[config.mk]
export PLATFORM = asap7
export DESIGN_NAME = instr_encoder_q_flat
export DESIGN_NICKNAME = d
export VERILOG_FILES = /design/src/rtl/rv_pkg.sv /design/src/rtl/instr_encoder_q_if.sv /design/src/rtl/sync_fifo.sv /design/src/rtl/instr_encoder_q.sv /design/src/flat_wrapper.sv
export SDC_FILE = /design/constraint.sdc
export NUM_CORES = 1
export LEC_CHECK = 0
export BUFFER_PORTS_ARGS = -buffer_cell BUFx2_ASAP7_75t_R
export CAP_MARGIN = 20
export CORE_AREA = 1.2 1.2 16.6 16.8
export CORNER = BC
export CTS_CLUSTER_SIZE = 24
export DETAILED_ROUTE_END_ITERATION = 10
export DIE_AREA = 0 0 17.8 18
export PLACE_DENSITY_LB_ADDON = 0.1
export REMOVE_ABC_BUFFERS = 1
export SLEW_MARGIN = 20
export SYNTH_ARGS = -nofsm -noshare
export SYNTH_HDL_FRONTEND = slang
export SYNTH_HIERARCHICAL = 1
export SYNTH_MINIMUM_KEEP_SIZE = 0
export SYNTH_SLANG_ARGS = --single-unit
[constraint.sdc]
# times in ps, capacitances in fF
create_clock -name clk -period 220 [get_ports clk]
set_input_delay 11 -clock clk [delete_from_list [all_inputs] [get_ports clk]]
set_output_delay 11 -clock clk [all_outputs]
set_load 2 [all_outputs]
[src/rtl/rv_pkg.sv]
// rv_pkg: RV32I opcodes, encoder format codes and field packers.
// Shared between the instruction encoder and the core control decoder.
package rv_pkg;

    localparam logic [6:0] OP_R      = 7'b0110011;
    localparam logic [6:0] OP_LOAD   = 7'b0000011;
    localparam logic [6:0] OP_STORE  = 7'b0100011;
    localparam logic [6:0] OP_BRANCH = 7'b1100011;
    localparam logic [6:0] OP_IMM    = 7'b0010011;

    typedef enum logic [2:0] {
        FMT_R      = 3'd0,
        FMT_LOAD   = 3'd1,
        FMT_STORE  = 3'd2,
        FMT_BRANCH = 3'd3,
        FMT_OPIMM  = 3'd4
    } fmt_e;

    function automatic logic [31:0] enc_r(
        input logic [6:0] f7,
        input logic [4:0] rs2,
        input logic [4:0] rs1,
        input logic [2:0] f3,
        input logic [4:0] rd
    );
        return {f7, rs2, rs1, f3, rd, OP_R};
    endfunction

    function automatic logic [31:0] enc_i(
        input logic [11:0] imm,
        input logic [4:0]  rs1,
        input logic [2:0]  f3,
        input logic [4:0]  rd,
        input logic [6:0]  op
    );
        return {imm, rs1, f3, rd, op};
    endfunction

    function automatic logic [31:0] enc_s(
        input logic [11:0] imm,
        input logic [4:0]  rs2,
        input logic [4:0]  rs1,
        input logic [2:0]  f3
    );
        return {imm[11:5], rs2, rs1, f3, imm[4:0], OP_STORE};
    endfunction

    // B-type offsets are even, so bit 0 never reaches the word.
    function automatic logic [31:0] enc_b(
        input logic [12:1] imm,
        input logic [4:0]  rs2,
        input logic [4:0]  rs1,
        input logic [2:0]  f3
    );
        return {imm[12], imm[10:5], rs2, rs1, f3,
                imm[4:1], imm[11], OP_BRANCH};
    endfunction

endpackage

[src/rtl/instr_encoder_q_if.sv]
// instr_encoder_q_if: request and instruction-word handshake bundle.
// master = debug/boot host and fetch mux side, slave = encoder queue.
interface instr_encoder_q_if #(
    parameter int CNT_W = 3
);
    logic             in_valid;
    logic             in_ready;
    logic [2:0]       in_fmt;
    logic [4:0]       in_rd;
    logic [4:0]       in_rs1;
    logic [4:0]       in_rs2;
    logic [2:0]       in_funct3;
    logic [6:0]       in_funct7;
    logic [12:0]      in_imm;
    logic             out_valid;
    logic             out_ready;
    logic [31:0]      out_instr;
    logic [CNT_W-1:0] count;
    logic             err_illegal;
    logic             err_range;

    modport master (
        output in_valid, in_fmt, in_rd, in_rs1, in_rs2,
        output in_funct3, in_funct7, in_imm, out_ready,
        input  in_ready, out_valid, out_instr, count,
        input  err_illegal, err_range
    );

    modport slave (
        input  in_valid, in_fmt, in_rd, in_rs1, in_rs2,
        input  in_funct3, in_funct7, in_imm, out_ready,
        output in_ready, out_valid, out_instr, count,
        output err_illegal, err_range
    );
endinterface

[src/rtl/sync_fifo.sv]
// sync_fifo: single-clock FIFO with count, flush and sticky head word.
// dout keeps the last popped word while empty; reset/flush zero it.
module sync_fifo #(
    parameter int DEPTH = 4,
    parameter int WIDTH = 32,
    parameter int CNT_W = 3
) (
    input  logic             clk,
    input  logic             rst,
    input  logic             flush,
    input  logic             push,
    input  logic             pop,
    input  logic [WIDTH-1:0] din,
    output logic [WIDTH-1:0] dout,
    output logic             full,
    output logic             empty,
    output logic [CNT_W-1:0] count
);
    localparam int PTR_W = $clog2(DEPTH);

    logic [WIDTH-1:0] r_mem [DEPTH];
    logic [PTR_W-1:0] r_wr_ptr;
    logic [PTR_W-1:0] r_rd_ptr;
    logic [CNT_W-1:0] r_count;
    logic [WIDTH-1:0] r_hold;
    logic             w_push;
    logic             w_pop;
    logic             w_clr;

    assign full   = (r_count == CNT_W'(DEPTH));
    assign empty  = (r_count == '0);
    assign count  = r_count;
    assign w_clr  = rst | flush;
    assign w_push = push & ~full;
    assign w_pop  = pop & ~empty;
    assign dout   = empty ? r_hold : r_mem[r_rd_ptr];

    always_ff @(posedge clk) begin
        if (w_push) begin
            r_mem[r_wr_ptr] <= din;
        end
    end

    always_ff @(posedge clk) begin
        if (w_clr) begin
            r_wr_ptr <= '0;
            r_rd_ptr <= '0;
            r_count  <= '0;
            r_hold   <= '0;
        end else begin
            if (w_push) begin
                r_wr_ptr <= r_wr_ptr + PTR_W'(1);
            end
            if (w_pop) begin
                r_rd_ptr <= r_rd_ptr + PTR_W'(1);
                r_hold   <= r_mem[r_rd_ptr];
            end
            unique case ({w_push, w_pop})
                2'b10:   r_count <= r_count + CNT_W'(1);
                2'b01:   r_count <= r_count - CNT_W'(1);
                default: r_count <= r_count;
            endcase
        end
    end
endmodule

[src/rtl/instr_encoder_q.sv]
// instr_encoder_q: RV32I field-to-word encoder feeding a small injection FIFO.
// Define ENC_RANGE_CHECK_EN to drop and flag out-of-range immediates.
module instr_encoder_q
    import rv_pkg::*;
#(
    parameter int DEPTH = 4,
    parameter int CNT_W = 3
) (
    input  logic             clk,
    input  logic             rst,
    input  logic             flush,
    instr_encoder_q_if.slave bus
);
    fmt_e             w_fmt;
    logic [31:0]      w_word;
    logic             w_legal;
    logic             w_i_bad;
    logic             w_b_bad;
    logic             w_range_bad;
    logic             w_accept;
    logic             w_push;
    logic             w_pop;
    logic             w_full;
    logic             w_empty;
    logic [CNT_W-1:0] w_count;
    logic [31:0]      w_dout;
    logic             r_err_illegal;
    logic             r_err_range;

    assign w_fmt = fmt_e'(bus.in_fmt);

`ifdef ENC_RANGE_CHECK_EN
    assign w_i_bad = bus.in_imm[12] ^ bus.in_imm[11];
    assign w_b_bad = bus.in_imm[0];
`else
    assign w_i_bad = 1'b0;
    assign w_b_bad = 1'b0;
`endif

    always_comb begin
        w_word      = '0;
        w_legal     = 1'b1;
        w_range_bad = 1'b0;
        unique case (w_fmt)
            FMT_R: begin
                w_word = enc_r(bus.in_funct7, bus.in_rs2,
                               bus.in_rs1, bus.in_funct3,
                               bus.in_rd);
            end
            FMT_LOAD: begin
                w_word = enc_i(bus.in_imm[11:0], bus.in_rs1,
                               bus.in_funct3, bus.in_rd,
                               OP_LOAD);
                w_range_bad = w_i_bad;
            end
            FMT_STORE: begin
                w_word = enc_s(bus.in_imm[11:0], bus.in_rs2,
                               bus.in_rs1, bus.in_funct3);
                w_range_bad = w_i_bad;
            end
            FMT_BRANCH: begin
                w_word = enc_b(bus.in_imm[12:1], bus.in_rs2,
                               bus.in_rs1, bus.in_funct3);
                w_range_bad = w_b_bad;
            end
            FMT_OPIMM: begin
                w_word = enc_i(bus.in_imm[11:0], bus.in_rs1,
                               bus.in_funct3, bus.in_rd,
                               OP_IMM);
                w_range_bad = w_i_bad;
            end
            default: begin
                w_legal = 1'b0;
            end
        endcase
    end

    // in_ready comes only from the registered count; a pop never frees a slot early.
    assign w_accept = bus.in_valid & ~w_full;
    assign w_push   = w_accept & w_legal & ~w_range_bad;
    assign w_pop    = bus.out_ready & ~w_empty;

    sync_fifo #(
        .DEPTH (DEPTH),
        .WIDTH (32),
        .CNT_W (CNT_W)
    ) u_fifo (
        .clk   (clk),
        .rst   (rst),
        .flush (flush),
        .push  (w_push),
        .pop   (w_pop),
        .din   (w_word),
        .dout  (w_dout),
        .full  (w_full),
        .empty (w_empty),
        .count (w_count)
    );

    // Requests taken in a flush cycle are discarded, so they raise no error either.
    always_ff @(posedge clk) begin
        if (rst || flush) begin
            r_err_illegal <= 1'b0;
            r_err_range   <= 1'b0;
        end else begin
            r_err_illegal <= w_accept & ~w_legal;
            r_err_range   <= w_accept & w_legal & w_range_bad;
        end
    end

    assign bus.in_ready    = ~w_full;
    assign bus.out_valid   = ~w_empty;
    assign bus.out_instr   = w_dout;
    assign bus.count       = w_count;
    assign bus.err_illegal = r_err_illegal;
    assign bus.err_range   = r_err_range;
endmodule

[src/flat_wrapper.sv]
// flat-port wrapper written by rule: the top's interface ports become plain ports
module instr_encoder_q_flat import rv_pkg::*;
#(
    parameter int DEPTH = 4,
    parameter int CNT_W = 3
)
  (clk, rst, flush, bus_in_valid, bus_in_fmt, bus_in_rd, bus_in_rs1, bus_in_rs2, bus_in_funct3, bus_in_funct7, bus_in_imm, bus_out_ready, bus_in_ready, bus_out_valid, bus_out_instr, bus_count, bus_err_illegal, bus_err_range);
  instr_encoder_q_if #(.CNT_W(CNT_W)) bus_i ();
  input  logic clk;
  input  logic rst;
  input  logic flush;
  input wire logic [$bits(bus_i.in_valid)-1:0] bus_in_valid;
  input wire logic [$bits(bus_i.in_fmt)-1:0] bus_in_fmt;
  input wire logic [$bits(bus_i.in_rd)-1:0] bus_in_rd;
  input wire logic [$bits(bus_i.in_rs1)-1:0] bus_in_rs1;
  input wire logic [$bits(bus_i.in_rs2)-1:0] bus_in_rs2;
  input wire logic [$bits(bus_i.in_funct3)-1:0] bus_in_funct3;
  input wire logic [$bits(bus_i.in_funct7)-1:0] bus_in_funct7;
  input wire logic [$bits(bus_i.in_imm)-1:0] bus_in_imm;
  input wire logic [$bits(bus_i.out_ready)-1:0] bus_out_ready;
  output wire logic [$bits(bus_i.in_ready)-1:0] bus_in_ready;
  output wire logic [$bits(bus_i.out_valid)-1:0] bus_out_valid;
  output wire logic [$bits(bus_i.out_instr)-1:0] bus_out_instr;
  output wire logic [$bits(bus_i.count)-1:0] bus_count;
  output wire logic [$bits(bus_i.err_illegal)-1:0] bus_err_illegal;
  output wire logic [$bits(bus_i.err_range)-1:0] bus_err_range;
  assign bus_i.in_valid = bus_in_valid;
  assign bus_i.in_fmt = bus_in_fmt;
  assign bus_i.in_rd = bus_in_rd;
  assign bus_i.in_rs1 = bus_in_rs1;
  assign bus_i.in_rs2 = bus_in_rs2;
  assign bus_i.in_funct3 = bus_in_funct3;
  assign bus_i.in_funct7 = bus_in_funct7;
  assign bus_i.in_imm = bus_in_imm;
  assign bus_i.out_ready = bus_out_ready;
  assign bus_in_ready = bus_i.in_ready;
  assign bus_out_valid = bus_i.out_valid;
  assign bus_out_instr = bus_i.out_instr;
  assign bus_count = bus_i.count;
  assign bus_err_illegal = bus_i.err_illegal;
  assign bus_err_range = bus_i.err_range;
  instr_encoder_q #(.DEPTH(DEPTH), .CNT_W(CNT_W)) u_core (.clk(clk), .rst(rst), .flush(flush), .bus(bus_i));
endmodule
==> impl_metrics.csv, run 1 <==
group,metric,value,unit
run_status,outcome,"finished, violations left",
run_status,failed_checks,"setup timing",
synthesis,ys_warn_count,34,
floorplanning,die_height,18,um
synthesis,synthArstFlopShare,0,
worst_setup_path,required,209,ps
cts,clkSlewWorstSetupHoldPaths,14,ps
place,hpwlAfterDp,1.66,mm
global_route,grt_max_degree,35,
place,io_buffers,83,
worst_setup_path,worst-path-stages,7,
cts,clk_path_buf_depth,2,
layout,final_nets,1266,
worst_setup_path,reg2reg_slack,-13,ps
place,routabilityCongestion,0.552,
sta,maxSlewHeadroom,0.723,
place,pre_cts_ws,5.15,ps
power,p_total,3.31,mW
worst_setup_path,cp-endpoint,"bus_out_instr[14]",
worst_setup_path,r2r_cells,11,
sta,layout_min_cycle_time,257,ps
worst_setup_path,cpMaxStageDelayCell,"DFFHQNx3",
cts,cts_buffers,17,
sta,finalSetupViolCount,90,
cts,cts_root_buf,"BUFx4",
power,switching_share,0.241,
worst_setup_path,path_max_fanout,11,
synthesis,synth-main-ff-cell,"DFFHQNx1",
synthesis,netlist-cell-type-count,33,
worst_setup_path,crit_path_frequent_cell,"BUFx12f",
cts,cts.sinks,170,
worst_setup_path,path_cells,"BUFx12f > BUFx12f > NAND2x1 > OA211x2 > AO21x1 > OA21x2 > BUFx3",
power,seqPwrFrac,0.450,
worst_setup_path,critPathCaptureType,"output pin",
global_route,gr-total-overflow,0,
power,irDropWorstVdd,7.62,mV
sta,hold_viol_final,0,
power,p_per_area,21500,mW/mm^2
floorplanning,num_io_pins,85,
route,dr_total_vias,9265,
sta,drv_slew,0,
cts,cts_tree,"built",
floorplanning,die_width,17.8,um
hold_path,min_path_type,"in -> reg",
layout,syn2layout_area_growth,22.9,%
worst_setup_path,r2r-start,"u_core/u_fifo/count[0]",
sta,rsz0062_at_grt,"true",
route,routed_wl,2.75,mm
route,drt-initial-drc-count,222,
power,clkPwrFrac,0.373,
sta,worstMarginPinSlew,88.5,ps
synthesis,netlist_area,125,sq um
route,wl_per_cell,2.05,um
route,routed_via_density,6.89,
layout,final_core_util,0.651,
hold_path,min_from,"bus_in_rs1[4]",
worst_setup_path,startpoint_type,"flop",
floorplanning,rows,57,
floorplanning,dieArea,320,sq um
worst_setup_path,path_buf_inv,3,
power,comb_power_share,0.176,
synthesis,synth_seq_area_share,0.397,
worst_setup_path,crit_family,"compound AO/OA/AOI/OAI gates",
global_route,grt_pass1_vias,8324,
power,power_switching,796,uW
sta,worst_slack,-36.7,ps
floorplanning,core,236,sq um
global_route,grt_pass1_wl,4.09,mm
sta,finalCritPeriodShare,1.17,
floorplanning,initial_core_util,0.530,
route,route.detailed.drc,0,
global_route,grt_usage,0.0978,
cts,clkLatencyLatePin,65,ps
cts,cts_htree_levels,4,
worst_setup_path,critical_path_class,"reg -> out",
layout,diodes,0,
route,drt_pass1_iterations,4,
route,drtAntennaViolNets,0,
sta,finalClockSkew,5.54,ps
worst_setup_path,timing.rr.end,"u_core/u_fifo/r_mem[1][7]",
synthesis,avgSynthCellArea,0.122,sq um
flow_run,drv_cap,0,
layout,drive_above_1_share,0.359,
sta,hold_ws,1.04,ps
sta,max_freq,3900,MHz
power,p_int,2.51,mW
synthesis,ys_ff_latch,170,
worst_setup_path,cp_slowest_stage_delay,56,ps
worst_setup_path,arrival,246,ps
synthesis,syn_inst,1025,
power,p_leak,112,nW
## cell usage in the layout (no fill, tap or decap), types with 3 or more instances in the layout
master / netlist / final
AND2x2: 28 / 28
AND3x1: 45 / 44
AO21x1: 207 / 207
AO32x1: 5 / 5
AOI21x1: 33 / 33
BUFx10: 0 / 16
BUFx12: 0 / 3
BUFx12f: 4 / 21
BUFx2: 40 / 117
BUFx24: 0 / 4
BUFx3: 23 / 69
BUFx4f: 3 / 7
BUFx6f: 13 / 41
DFFHQNx1: 170 / 168
INVx1: 116 / 115
NAND2x1: 100 / 100
NAND2x2: 3 / 3
NOR2x1: 100 / 97
NOR2x2: 0 / 3
OA211x2: 72 / 72
OA21x2: 40 / 40
OR3x1: 5 / 5
TIELOx1: 1 / 9
## power by group through the flow
stage | Clock, mW | Sequential, mW | Combinational [mW]
after floorplan | 0 | 1.52 | 0.412
after global placement | 0 | 1.53 | 0.505
after detailed placement | 0 | 1.53 | 0.509
after CTS | 1.24 | 1.49 | 0.542
after global routing | 1.27 | 1.50 | 0.612
final | 1.23 | 1.49 | 0.583
## through the flow
step	cell area (sq um)	instances	setup TNS (ps)
after floorplan	117	950	-26105
after global placement	133	1206	0
after detailed placement	133	1206	0
after CTS	147	1308	-966
after global routing	154	1344	-2174
final	154	1344	-1457
## registers in the layout, summed over array words and instances, names as in the netlist, named ones only
| register | count |
|---|---|
| u_core/u_fifo/count | 3 |
| u_core/u_fifo/r_wr_ptr | 2 |
| u_core/u_fifo/r_hold | 32 |
| u_core/u_fifo/r_mem | 128 |
| u_core/bus.err_illegal | 1 |
| u_core/u_fifo/r_rd_ptr | 2 |
## cell usage after synthesis (2+ instances only)
cell type / n / area (sq um)
XNOR2x2: 2 / 0.321
DFFHQNx1: 170 / 49.6
BUFx4f: 3 / 0.350
NAND2x2: 3 / 0.437
BUFx2: 40 / 2.92
BUFx12f: 4 / 1.05
INVx1: 116 / 5.07
AND3x1: 45 / 3.94
AND2x2: 28 / 2.45
OA21x2: 40 / 4.08
OR2x6: 2 / 0.350
BUFx6f: 13 / 1.90
NOR2x1: 100 / 8.75
AOI21x1: 33 / 3.85
AO32x1: 5 / 0.583
OA211x2: 72 / 8.40
OR3x1: 5 / 0.437
BUFx3: 23 / 2.01
AO21x1: 207 / 18.1
AND2x4: 2 / 0.292
NAND2x1: 100 / 8.75
## worst reg2reg max path: cells and delay by family (launching register included)
family	cells	stage delay, ps
AO/OA/AOI/OAI	2	51
buffers and inverters	5	70
flip-flops	1	44
AND/OR/NAND/NOR	4	58
## worst min-delay path by stage
stage                                 endpoint  slack [ps]  depth (start not counted)
floorplan            u_core/u_fifo/r_wr_ptr[1]          16                          2
global placement     u_core/u_fifo/r_wr_ptr[1]          32                          3
detailed placement   u_core/u_fifo/r_wr_ptr[1]          32                          3
CTS                 u_core/u_fifo/r_mem[0][18]           1                          5
global route        u_core/u_fifo/r_mem[0][17]       0.009                          5
finish              u_core/u_fifo/r_mem[0][19]           1                          5
## timing repair
item	CTS	global route
setup endpoints to repair	32	130
gates resized for setup	58	69
setup buffers	5	29
cloned	9	11
hold buffers	59	3
endpoints found under the hold margin	98	3
pin swaps	0	19
## cell families after synthesis
logic type | share of synthesized area
compound gates | 0.283
xor+xnor | 0.00385
buf+inv | 0.108
flops | 0.397
other cells | 0.000350
simple gates | 0.208
## metal layers
metal  track usage  vias to the layer above  share of wire  wire length, um
M2           0.236                     4980           0.42             1150
M4          0.0247                       46          0.086              237
M6               0                        0              0                0
M5          0.0192                        0          0.017               46
M7               0                        -              0                0
M3           0.196                      476           0.48             1320
M1               -                     3763              -                -
## cell type report
class	count	area [sq um]
flip-flops and latches	170	49.6
tie cells	9	0.394
well taps	114	3.32
fillers	1287	82.5
repair buffers	251	26.5
clock buffers	28	6.15
inverters	118	5.29
multi-input cells	653	62.2
clock inverters	1	0.0729
Power figures use the tool's default switching activity.
==> inputs of run 2 (changes only) <==
--- a/config.mk
+++ b/config.mk
@@ -5,13 +5,14 @@
 export SDC_FILE = /design/constraint.sdc
 export NUM_CORES = 1
 export LEC_CHECK = 0
+export ABC_CLOCK_PERIOD_IN_PS = 220
 export BUFFER_PORTS_ARGS = -buffer_cell BUFx2_ASAP7_75t_R
 export CAP_MARGIN = 20
-export CORE_AREA = 1.2 1.2 16.6 16.8
+export CORE_AREA = 1.2 1.2 19 19.2
 export CORNER = BC
 export CTS_CLUSTER_SIZE = 24
 export DETAILED_ROUTE_END_ITERATION = 10
-export DIE_AREA = 0 0 17.8 18
+export DIE_AREA = 0 0 20.2 20.4
 export PLACE_DENSITY_LB_ADDON = 0.1
 export REMOVE_ABC_BUFFERS = 1
 export SLEW_MARGIN = 20
==> impl_metrics.csv, run 2 (synthesized netlist as in run 1, its figures left out) <==
group,metric,value,unit
worst_setup_path,r2r-start,"u_core/u_fifo/count[0]",
global_route,grt_max_degree,55,
route,routed_via_density,6.69,
worst_setup_path,critPathCaptureType,"output pin",
worst_setup_path,critical_path_class,"reg -> out",
hold_path,hold_depth,5,
hold_path,hold_path_end,"u_core/u_fifo/r_mem[0][13]",
place,dp_cells,1213,
sta,worst_slack,-34.4,ps
route,drt-initial-drc-count,143,
sta,drv_slew,0,
global_route,grt_pass1_vias,7964,
sta,rsz0062_at_grt,"true",
floorplanning,die_height,20.4,um
global_route,gr-total-overflow,0,
layout,top_register,"u_core/u_fifo/r_mem",
global_route,grt_pass1_wl,4.09,mm
floorplanning,die_width,20.2,um
layout,final_core_util,0.472,
route,wl_per_cell,2.08,um
route,drt-m2-wl,1.24,mm
cts,cts_tree,"built",
flow_run,drv_cap,0,
route,route.m4.wl,158,um
route,wl_m3,1.33,mm
sta,totalNegativeSetupSlack,-1395,ps
sta,hold_viol_final,0,
worst_setup_path,required,209,ps
route,route.detailed.drc,0,
cts,clkLatencyLatePin,64,ps
sta,worstMarginPinSlew,91.3,ps
place,io_buffers,83,
worst_setup_path,timing.rr.end,"u_core/u_fifo/r_hold[9]",
sta,finalClockSkew,3.98,ps
worst_setup_path,startpoint_type,"flop",
power,irDropWorstVdd,8.44,mV
hold_path,min_from,"bus_in_funct3[1]",
cts,clkSlewWorstSetupHoldPaths,15,ps
floorplanning,num_io_pins,85,
cts,cts_htree_levels,4,
layout,design_area,149,sq um
cts,cts_root_buf,"BUFx4",
floorplanning,dieArea,412,sq um
layout,final_nets,1235,
run_status,outcome,"finished, violations left",
power,p_per_area,22000,mW/mm^2
route,drtAntennaViolNets,0,
power,p_leak,105,nW
floorplanning,rows,66,
route,dr_total_vias,8930,
sta,hold_ws,2.45,ps
cts,clk_path_buf_depth,2,
route,drt_pass1_iterations,4,
run_status,failed_checks,"setup timing",
sta,finalCritPeriodShare,1.16,
layout,diodes,0,
worst_setup_path,reg2reg_slack,-19,ps
floorplanning,core,316,sq um
route,routed_wl,2.77,mm
hold_path,min_path_type,"in -> reg",
sta,maxSlewHeadroom,0.715,
worst_setup_path,arrival,243,ps
floorplanning,initial_core_util,0.396,
layout,syn2layout_area_growth,19.3,%
place,hpwlAfterDp,1.70,mm
worst_setup_path,path_max_fanout,7,
layout,drive_above_1_share,0.349,
place,postPlaceCellArea,132,sq um
worst_setup_path,r2r_cells,10,
cts,cts_buffers,17,
layout,fill_cells,1693,
sta,max_freq,3930,MHz
layout,final_common_cell,"AO21x1",
global_route,grt_usage,0.0776,
sta,layout_min_cycle_time,254,ps
layout,final_cells,1334,
place,routabilityCongestion,0.525,
layout,largest_reg_flops,128,
sta,finalSetupViolCount,64,
cts,cts.sinks,170,
layout,layout_common_cells,"207 x AO21x1, 167 x DFFHQNx1, 130 x BUFx2, 115 x INVx1, 100 x NOR2x1",
-- run 2: changes by cell type in the layout (fill, tap and decap cells not counted), sizes merged --
cell | previous run | this run
INV | 119 | 123
BUF | 279 | 244
CKINVDC | 0 | 3
-- run 2: per-stage QoR --
stage,setup slack [ps],power (mW)
2_1_floorplan,-214,1.94
4_1_cts,-36.1,3.28
5_1_grt,-41.8,3.37
3_3_place_gp,6.13,2.03
3_5_place_dp,5.56,2.04
6_report,-34.4,3.28
-- run 2: power by group --
part           leakage (nW)  internal (mW)  total, mW  switching [mW]
Sequential             25.6           1.38       1.49           0.102
Clock                  6.00          0.726       1.24           0.513
Combinational          72.9          0.311      0.553           0.241
-- run 2: area by class of cell --
class,count,area [sq um],share of cell area
tie cells,9,0.394,0.00264
clock inverters,8,1.56,0.0105
inverters,118,5.29,0.0355
clock buffers,24,5.38,0.0361
flip-flops and latches,170,49.6,0.333
repair buffers,220,20.7,0.139
well taps,132,3.85,0.0258
multi-input cells,653,62.3,0.418
-- run 2: worst max-delay path by stage --
stage                            from                 endpoint  slack, ps  cells past startpoint
4_1_cts                          flop        bus_out_instr[25]        -36                      6
3_5_place_dp   u_core/u_fifo/count[0]   u_core/u_fifo/count[1]          6                      9
2_1_floorplan                    flop  u_core/u_fifo/r_hold[0]       -214                      3
6_report                         flop        bus_out_instr[15]        -34                      8
3_3_place_gp   u_core/u_fifo/count[0]   u_core/u_fifo/count[0]          6                      9
5_1_grt                          flop        bus_out_instr[15]        -42                      8
-- run 2: worst max-delay path, cell delays in order (launching register included) --
cell and delay, ps:
DFFHQNx3 48, BUFx6f 17, BUFx6f 14, BUFx16f 16, NAND2x1 6, OA211x2 25
AO21x1 20, OA21x2 19, BUFx3 13
-- run 2: what timing repair did --
action	in CTS	in global routing
endpoints found under the hold margin	100	8
setup endpoints to repair	32	42
hold buffers	65	5
setup buffers	1	8
resized for setup	29	38
pin swaps	0	17
gates cloned	3	7
-- run 2: routing by layer --
layer / GRT usage / vias to the layer above / share of wire
M4: 0.0190 / 49 / 0.057
M1: - / 3704 / -
M5: 0.0160 / 0 / 0.016
M2: 0.185 / 4860 / 0.45
M7: 0 / - / 0
M6: 0 / 0 / 0
M3: 0.156 / 317 / 0.48
==> inputs of run 3 (changes only) <==
==> constraint.sdc (replaced) <==
# times in ps, capacitances in fF
create_clock -name clk -period 220 [get_ports clk]
set_input_delay 22 -clock clk [delete_from_list [all_inputs] [get_ports clk]]
set_output_delay 22 -clock clk [all_outputs]
set_load 2 [all_outputs]
==> impl_metrics.csv, run 3 (synthesized netlist as in run 1, its figures left out) <==
group,metric,value,unit
global_route,gr-total-overflow,0,
power,clkPwrFrac,0.352,
worst_setup_path,critical_path_class,"reg -> out",
sta,finalClockSkew,4.65,ps
layout,final_cells,1300,
route,route.detailed.drc,0,
layout,seqCellArea,49.6,sq um
layout,final_common_cell,"AO21x1",
worst_setup_path,timing.rr.end,"u_core/u_fifo/r_mem[1][17]",
sta,hold_ws,2.39,ps
worst_setup_path,r2r_cells,10,
floorplanning,die_width,20.2,um
power,p_leak,96.2,nW
worst_setup_path,reg2reg_slack,0.8,ps
worst_setup_path,crit_family,"simple AND/OR/NAND/NOR gates",
layout,top_register,"u_core/u_fifo/r_mem",
floorplanning,num_io_pins,85,
cts,cts_root_buf,"BUFx4",
global_route,grt_pass1_wl,4.10,mm
layout,drive_above_1_share,0.326,
sta,finalCritPeriodShare,1.22,
layout,final_nets,1201,
place,pre_cts_ws,3.02,ps
hold_path,min_from,"bus_in_funct3[1]",
worst_setup_path,required,198,ps
sta,drv_slew,0,
floorplanning,rows,66,
route,route.m4.wl,148,um
sta,rsz0062_at_grt,"true",
global_route,grt_usage,0.0779,
layout,layout_common_cells,"207 x AO21x1, 166 x DFFHQNx1, 116 x INVx1, 115 x BUFx2, 100 x NOR2x1",
sta,worst_slack,-48.3,ps
power,p_per_area,21600,mW/mm^2
route,drtAntennaViolNets,0,
place,dp_cells,1221,
cts,cts_tree,"built",
flow_run,drv_cap,0,
cts,cts_buffers,17,
cts,clkSlewWorstSetupHoldPaths,14,ps
place,routabilityCongestion,0.527,
worst_setup_path,path_buf_inv,2,
worst_setup_path,startpoint_type,"flop",
floorplanning,dieArea,412,sq um
cts,cts_htree_levels,4,
cts,cts.sinks,170,
place,postPlaceCellArea,133,sq um
hold_path,min_path_type,"in -> reg",
worst_setup_path,critPathCaptureType,"output pin",
place,hpwlAfterDp,1.77,mm
layout,design_area,144,sq um
route,wl_m3,1.28,mm
floorplanning,core,316,sq um
place,io_buffers,83,
sta,layout_min_cycle_time,268,ps
route,drt-initial-drc-count,274,
power,seqPwrFrac,0.477,
run_status,failed_checks,"setup timing",
worst_setup_path,path_max_fanout,40,
power,power_switching,878,uW
hold_path,hold_depth,4,
floorplanning,die_height,20.4,um
sta,max_freq,3730,MHz
route,routed_via_density,6.73,
worst_setup_path,arrival,246,ps
global_route,grt_max_degree,41,
cts,clk_path_buf_depth,2,
cts,clkLatencyLatePin,65,ps
power,switching_share,0.282,
worst_setup_path,r2r-start,"u_core/u_fifo/count[1]",
worst_setup_path,cpMaxStageDelayCell,"DFFHQNx2",
floorplanning,initial_core_util,0.396,
sta,maxSlewHeadroom,0.644,
layout,multi_input_area,62.2,sq um
layout,syn2layout_area_growth,15.1,%
sta,worstMarginPinSlew,114,ps
run_status,outcome,"finished, violations left",
global_route,grt_pass1_vias,7917,
worst_setup_path,path_cells,"AND3x4 > BUFx6f > NAND2x2 > OA21x2 > BUFx2",
power,irDropWorstVdd,6.02,mV
layout,largest_reg_flops,128,
route,wl_per_cell,2.03,um
route,dr_total_vias,8755,
layout,diodes,0,
route,drt-m2-wl,1.17,mm
power,comb_power_share,0.170,
layout,fill_cells,1703,
sta,finalSetupViolCount,32,
power,p_total,3.11,mW
worst_setup_path,cp_slowest_stage_delay,48,ps
route,routed_wl,2.65,mm
sta,hold_viol_final,0,
hold_path,hold_path_end,"u_core/u_fifo/r_mem[0][13]",
power,p_int,2.23,mW
route,drt_pass1_iterations,4,
run 3: through the flow:
stage	util	setup TNS (ps)
global route	0.456	-1726
global placement	0.421	0
floorplan	-	-26457
finish	0.456	-1391
detailed placement	0.421	0
CTS	0.451	-1445
run 3: power by group through the flow:
stage	registers [mW]	clock network, mW	logic (mW)
after floorplan	1.52	0	0.412
after global placement	1.53	0	0.511
after detailed placement	1.53	0	0.512
after CTS	1.49	1.11	0.529
after global routing	1.49	1.14	0.562
final	1.48	1.10	0.530
run 3: area by class of cell:
class,instances,area share
multi-input cells,653,0.432
clock inverters,12,0.0173
flip-flops and latches,170,0.345
tie cells,9,0.00274
repair buffers,186,0.112
inverters,118,0.0367
well taps,132,0.0267
clock buffers,20,0.0275
run 3: worst max-delay path by stage:
stage / from / end / slack (ps) / cells after the start
floorplan: flop / bus_out_instr[0] / -222 / 3
detailed placement: u_core/u_fifo/count[0] / u_core/u_fifo/count[1] / 3 / 9
global route: flop / bus_out_instr[8] / -58 / 7
global placement: u_core/u_fifo/count[1] / u_core/u_fifo/r_hold[27] / 6 / 8
CTS: flop / bus_out_instr[8] / -49 / 7
finish: u_core/u_fifo/count[2] / bus_out_instr[29] / -48 / 5
run 3: repair_timing:
item,CTS,global route
gates resized for setup,12,14
endpoints found under the hold margin,55,0
cloned,0,2
pin swaps,0,6
setup endpoints to repair,32,53
hold buffers,34,0
setup buffers,2,11
run 3: metal layers:
| layer | share of wire | vias up | global-route usage |
|---|---|---|---|
| M7 | 0 | - | 0 |
| M2 | 0.44 | 4731 | 0.185 |
| M1 | - | 3636 | - |
| M6 | 0 | 0 | 0 |
| M4 | 0.056 | 55 | 0.0176 |
| M3 | 0.48 | 333 | 0.158 |
| M5 | 0.019 | 0 | 0.0174 |
run 3: worst register-to-register path, delay by kind of cell, from the launching register on:
| kind | cells | stage delay (ps) |
|---|---|---|
| compound gates | 2 | 43 |
| flops | 1 | 46 |
| simple gates | 4 | 62 |
| buf+inv | 4 | 60 |
